**src/rtl/fetch_unit_pkg.sv**
```systemverilog
// Shared processor definitions: default widths, opcode field bounds and
// the fetch sequencer state encoding.
package fetch_unit_pkg;

  localparam int INSTR_W_DEF = 19;
  localparam int ADDR_W_DEF  = 12;

  // Opcode field position inside an instruction word
  localparam int OPC_HI = 18;
  localparam int OPC_LO = 13;

  typedef enum logic {
    RUN   = 1'b0,
    FLUSH = 1'b1
  } fetch_state_t;

endpackage

```
**src/rtl/fetch_unit_buffer.sv**
```systemverilog
// Two-entry FIFO holding fetched {instr, pc} pairs; head data reads as zero
// when empty so the outputs idle at zero.
module fetch_buffer
  import fetch_unit_pkg::*;
#(
  parameter int W = INSTR_W_DEF + ADDR_W_DEF
) (
  input  logic         clk,
  input  logic         rst,
  input  logic         clear,
  input  logic         push,
  input  logic         pop,
  input  logic [W-1:0] wdata,
  output logic         full,
  output logic         empty,
  output logic [W-1:0] head
);

  logic [W-1:0] mem [2];
  logic         wr_ptr;
  logic         rd_ptr;
  logic [1:0]   cnt;
  logic         do_push;
  logic         do_pop;

  assign empty   = (cnt == 2'd0);
  assign full    = (cnt == 2'd2);
  assign do_pop  = pop && !empty;
  assign do_push = push && (!full || do_pop);
  assign head    = empty ? '0 : mem[rd_ptr];

  always_ff @(posedge clk) begin
    if (rst || clear) begin
      mem[0] <= '0;
      mem[1] <= '0;
      wr_ptr <= 1'b0;
      rd_ptr <= 1'b0;
      cnt    <= 2'd0;
    end else begin
      if (do_push) begin
        mem[wr_ptr] <= wdata;
        wr_ptr      <= ~wr_ptr;
      end
      if (do_pop) rd_ptr <= ~rd_ptr;
      cnt <= cnt + {1'b0, do_push} - {1'b0, do_pop};
    end
  end

endmodule

```
**src/rtl/fetch_unit.sv**
```systemverilog
// Instruction fetch: issues single-cycle-latency memory reads, buffers the
// responses and handles branch redirects with a one-cycle flush.
//
// state | meaning
// RUN   | normal sequential fetch, requests gated by buffer space
// FLUSH | cycle after a redirect; buffer empty, request at new PC
module fetch_unit
  import fetch_unit_pkg::*;
#(
  parameter int ADDR_W  = ADDR_W_DEF,
  parameter int INSTR_W = INSTR_W_DEF
) (
  input  logic               clk,
  input  logic               rst,
  output logic               imem_req,
  output logic [ADDR_W-1:0]  imem_addr,
  input  logic [INSTR_W-1:0] imem_rdata,
  input  logic               redirect_valid,
  input  logic [ADDR_W-1:0]  redirect_pc,
  output logic               instr_valid,
  input  logic               instr_ready,
  output logic [INSTR_W-1:0] instr,
  output logic [ADDR_W-1:0]  instr_pc
);

  fetch_state_t              state_q;
  logic [ADDR_W-1:0]         pc_q;
  logic [ADDR_W-1:0]         req_pc_q;
  logic                      in_flight_q;
  logic                      pop;
  logic                      push;
  logic                      space_ok;
  logic                      buf_full;
  logic                      buf_empty;
  logic [INSTR_W+ADDR_W-1:0] head;

  assign pop = instr_valid && instr_ready;

  // Occupancy plus in-flight minus pop must stay below two; with two slots
  // that leaves room unless the buffer is full, or holds one with one in flight.
  assign space_ok = pop || !(buf_full || (!buf_empty && in_flight_q));

  assign imem_req  = !rst && !redirect_valid && ((state_q == FLUSH) || space_ok);
  assign imem_addr = pc_q;

  // A response landing in a redirect cycle is dropped by the clear.
  assign push = in_flight_q && !redirect_valid;

  fetch_buffer #(.W(INSTR_W + ADDR_W)) u_buf (
    .clk   (clk),
    .rst   (rst),
    .clear (redirect_valid),
    .push  (push),
    .pop   (pop),
    .wdata ({imem_rdata, req_pc_q}),
    .full  (buf_full),
    .empty (buf_empty),
    .head  (head)
  );

  assign instr_valid = !buf_empty;
  assign instr       = head[INSTR_W+ADDR_W-1:ADDR_W];
  assign instr_pc    = head[ADDR_W-1:0];

  always_ff @(posedge clk) begin
    if (rst) begin
      state_q     <= RUN;
      pc_q        <= '0;
      req_pc_q    <= '0;
      in_flight_q <= 1'b0;
    end else begin
      in_flight_q <= imem_req;
      if (imem_req) req_pc_q <= pc_q;
      if (redirect_valid) begin
        state_q <= FLUSH;
        pc_q    <= redirect_pc;
      end else begin
        state_q <= RUN;
        if (imem_req) pc_q <= pc_q + ADDR_W'(1);
      end
    end
  end

endmodule

```
**config.mk**
```make
export PLATFORM = asap7
export DESIGN_NAME = fetch_unit
export DESIGN_NICKNAME = d
export VERILOG_FILES = /design/src/rtl/fetch_unit_pkg.sv /design/src/rtl/fetch_unit_buffer.sv /design/src/rtl/fetch_unit.sv
export SDC_FILE = /design/constraint.sdc
export NUM_CORES = 1
export LEC_CHECK = 0
export BUFFER_PORTS_ARGS = -buffer_cell BUFx2_ASAP7_75t_R
export CORE_MARGIN = 1
export CORE_UTILIZATION = 35
export CORNER = TC
export DETAILED_ROUTE_END_ITERATION = 8
export SYNTH_ARGS = -nofsm -noshare
export SYNTH_HDL_FRONTEND = slang
export SYNTH_HIERARCHICAL = 1
export SYNTH_MINIMUM_KEEP_SIZE = 0
export SYNTH_SLANG_ARGS = --single-unit
```
**constraint.sdc**
```tcl
# times in ps, capacitances in fF
create_clock -name clk -period 430 [get_ports clk]
set_input_delay 21.5 -clock clk [delete_from_list [all_inputs] [get_ports clk]]
set_output_delay 21.5 -clock clk [all_outputs]
set_load 0.5 [all_outputs]
```
==> results by group <==
Floorplanning
  • Total core area: 184 µm²
  • IO Pins: 80
  • Die H: 15.7 µm
  • FP Rows: 50
  • Die width: 15.7 µm
  • Initial Utilization: 0.356
  • Full die area: 246 µm²

Yosys
  • Synthesized netlist cell count: approximately 500
  • Synth Register Bits: 93
  • Seq/Total Area, Yosys: 0.414
  • Post-Syn Nets: 543
  • Post-synth cell types: 33
  • Post-Syn Area per Cell: around 0.13 µm²
  • Yosys warns: 33
  • Mapped cell area: 65.6 µm²

Setup path
  • Worst setup path startpoint: u_buf/cnt[0]
  • Setup CP Type: flip-flop to primary output
  • Data arrival, critical path: roughly 360 ps
  • CP Data Required Time: slightly above 400 ps
  • R2R Path Start: u_buf/cnt[0]
  • Worst-path maximum fanout: 15
  • Worst setup EP type: primary output
  • CP Launch Type: flip-flop

Timing
  • Fin Clk Skew: 5.18 ps
  • Final hold violations: 0
  • Worst Tran Pin Value: 234 ps
  • Fin Setup TNS: 0 ps
  • Max-slew headroom: 0.269
  • Fin. max-slew vios: 0
  • Unrepaired setup endpoints after global routing: no
  • Period utilisation layout: 0.896
  • Final setup viols: 0
  • Min cycle time layout: 385 ps
  • Max Fclk: between 2000 and 3000 MHz

Route
  • M3 wire length: 654 µm
  • WL/cell: 1.90 µm
  • Vias/cell: 6.85
  • Drt drc: 0
  • Post-DRT Antenna Nets: 0
  • Wl on M2: 561 µm
  • 1st-pass router iterations: 4
  • Routed vias: 4966
  • WL final: 1380 µm
  • Initial DRC Count: 159
  • DR WL M4: 128 µm

Final layout
  • Ratio of cells with drive above 1 in the final layout: 0.485
  • Filler instances: 885
  • Fin nets: ~660
  • Area growth, synth to finish: 17.9%
  • Number of diodes: 0
  • Finished Layout Cells: 725

Power
  • VDD IR-drop max: 0.00213 V
  • Final total power: 0.000497 W
  • Power per Cell Area: 6430 mW/mm²
  • P_leak: 75.2 nW

Clock network
  • CTS tree: built
  • H-tree Lvls: 3
  • Post-cts sizing count: 0
  • Clock Path Buffers: 2
  • CTS sink cnt: 93
  • Clock transition at path regs: 26 ps
  • TritonCTS Buffers: 9
  • Root buffer cell: BUFx4
  • Clock Latency Late Sink: 67 ps

Placed design
  • Placed cell count: 652
  • Placer Congestion: 0.546
  • Placed wire-length estimate: 868 µm
  • IO Port Bufs: slightly below 80

Job
  • Max Cap Viol: 0

Outcome
  • Status: finished, final reports clean

Global routing
  • Vias in the first global route: ~4500
  • GRT Residual Overflow: 0
  • First-pass GRT wire length: 2170 µm
  • Largest net degree at the start of global routing: 68
  • Gr usage total: 0.0675

Min path
  • Hold crit path type: input pin to flip-flop
  • Hold path start: redirect_valid
## routing by layer
| layer | share of wire | global-route usage |
|---|---|---|
| M7 | 0 | 0 |
| M5 | 0.024 | 0.0145 |
| M4 | 0.093 | 0.0319 |
| M3 | 0.47 | 0.130 |
| M6 | 0 | 0 |
| M2 | 0.41 | 0.152 |
## cells by family after synthesis
logic type,after synthesis,share of synthesized area
buffers and inverters,113,0.110
AND/OR/NAND/NOR,112,0.154
flip-flops,93,0.414
XOR/XNOR,4,0.0100
AO/OA/AOI/OAI,186,0.313
## sequential cells by signal (all words and copies together), names as in the netlist, named ones only
signal	cells
u_buf/mem	62
u_buf/cnt	2
state_q	1
in_flight_q	1
req_pc_q	12
u_buf/wr_ptr	1
u_buf/rd_ptr	1
imem_addr	12
## path summary, 6_finish.rpt
check        cells past startpoint         endpoint  slack [ps]
max reg2reg                      9  u_buf/mem[0][4]          82
min                              2          state_q           4
min reg2reg                      2        flip-flop          72
max                              7         imem_req          45
## critical path: stages (launching register included)
cell      delay (ps)
DFFHQNx1          80
NAND2x1           26
INVx1             17
OR2x2             27
AO221x1           46
NAND2x2           43
INVx2             29
BUFx2             27
## cell usage in the layout (no fill, tap or decap), drive strengths merged
cell / Yosys / final
XNOR2: 3 / 3
INV: 70 / 72
NOR2: 10 / 10
OR4: 7 / 7
OAI21: 1 / 1
AO221: 1 / 1
OR2: 4 / 4
XOR2: 1 / 1
OA21: 5 / 5
AND3: 6 / 6
AOI221: 1 / 1
BUF: 43 / 158
AO32: 6 / 6
AOI211: 1 / 1
AND2: 6 / 6
AO31: 2 / 2
OR3: 4 / 4
NAND2: 72 / 72
DFFHQN: 93 / 93
AO22: 1 / 1
AND4: 3 / 3
OA211: 113 / 113
AO21: 53 / 53
AOI21: 2 / 2
## cells in the mapped netlist
| library cell | number | area (µm²) |
|---|---|---|
| OA211x2 | 113 | 13.2 |
| DFFHQNx1 | 93 | 27.1 |
| NAND2x1 | 70 | 6.12 |
| INVx1 | 67 | 2.93 |
| AO21x1 | 53 | 4.64 |
| BUFx2 | 27 | 1.97 |
| BUFx6f | 12 | 1.75 |
| NOR2x1 | 10 | 0.875 |
| AND2x2 | 6 | 0.525 |
| AO32x1 | 6 | 0.700 |
| AND3x1 | 5 | 0.437 |
| OA21x2 | 5 | 0.510 |
| OR4x1 | 5 | 0.510 |
| BUFx3 | 4 | 0.350 |
| OR2x2 | 4 | 0.350 |
| AND4x1 | 3 | 0.306 |
| OR3x1 | 3 | 0.262 |
| AO31x2 | 2 | 0.467 |
| AOI21x1 | 2 | 0.233 |
| INVx2 | 2 | 0.117 |
| NAND2x2 | 2 | 0.292 |
| OR4x2 | 2 | 0.233 |
| XNOR2x2 | 2 | 0.321 |
| AND3x2 | 1 | 0.102 |
| AO221x1 | 1 | 0.146 |
| AO22x1 | 1 | 0.131 |
| AOI211x1 | 1 | 0.175 |
| AOI221x1 | 1 | 0.204 |
| INVx3 | 1 | 0.0729 |
| OAI21x1 | 1 | 0.117 |
| OR3x2 | 1 | 0.102 |
| XNOR2x1 | 1 | 0.175 |
| XOR2x2 | 1 | 0.160 |
## layout make-up
class                   count  area [µm²]  share of cell area
multi-input cells         302        31.3               0.405
flip-flops and latches     93        27.1               0.351
repair buffers            144        10.7               0.139
inverters                  70        3.12              0.0404
well taps                 100        2.92              0.0377
clock buffers              14        1.91              0.0247
clock inverters             2       0.219             0.00283
## report_power, final
part | total (W) | internal, W | switching (W)
clock network | 0.000176 | 0.0000863 | 0.0000895
logic | 0.0000536 | 0.0000284 | 0.0000252
registers | 0.000267 | 0.000262 | 0.00000520
## metrics by stage
stage | cell area [µm²] | utilization | setup slack (ps) | hold WS, ps
final | 77.3 | 0.419 | 44.6 | 4.35
after global routing | 77.3 | 0.419 | 22.3 | 0.177
after CTS | 76.2 | 0.413 | 42.1 | 0.00789
after detailed placement | 71.0 | 0.385 | 84.4 | 47.2
after global placement | 71.0 | 0.385 | 90.5 | 47.0
after floorplan | 65.6 | - | 76.6 | 28.3
## timing repair
item | 4_1_cts | 5_1_grt
setup buffers | 0 | 0
hold buffers | 42 | 15
hold endpoints to repair | 48 | 25
No activity file was read; power rests on OpenSTA's default activity.
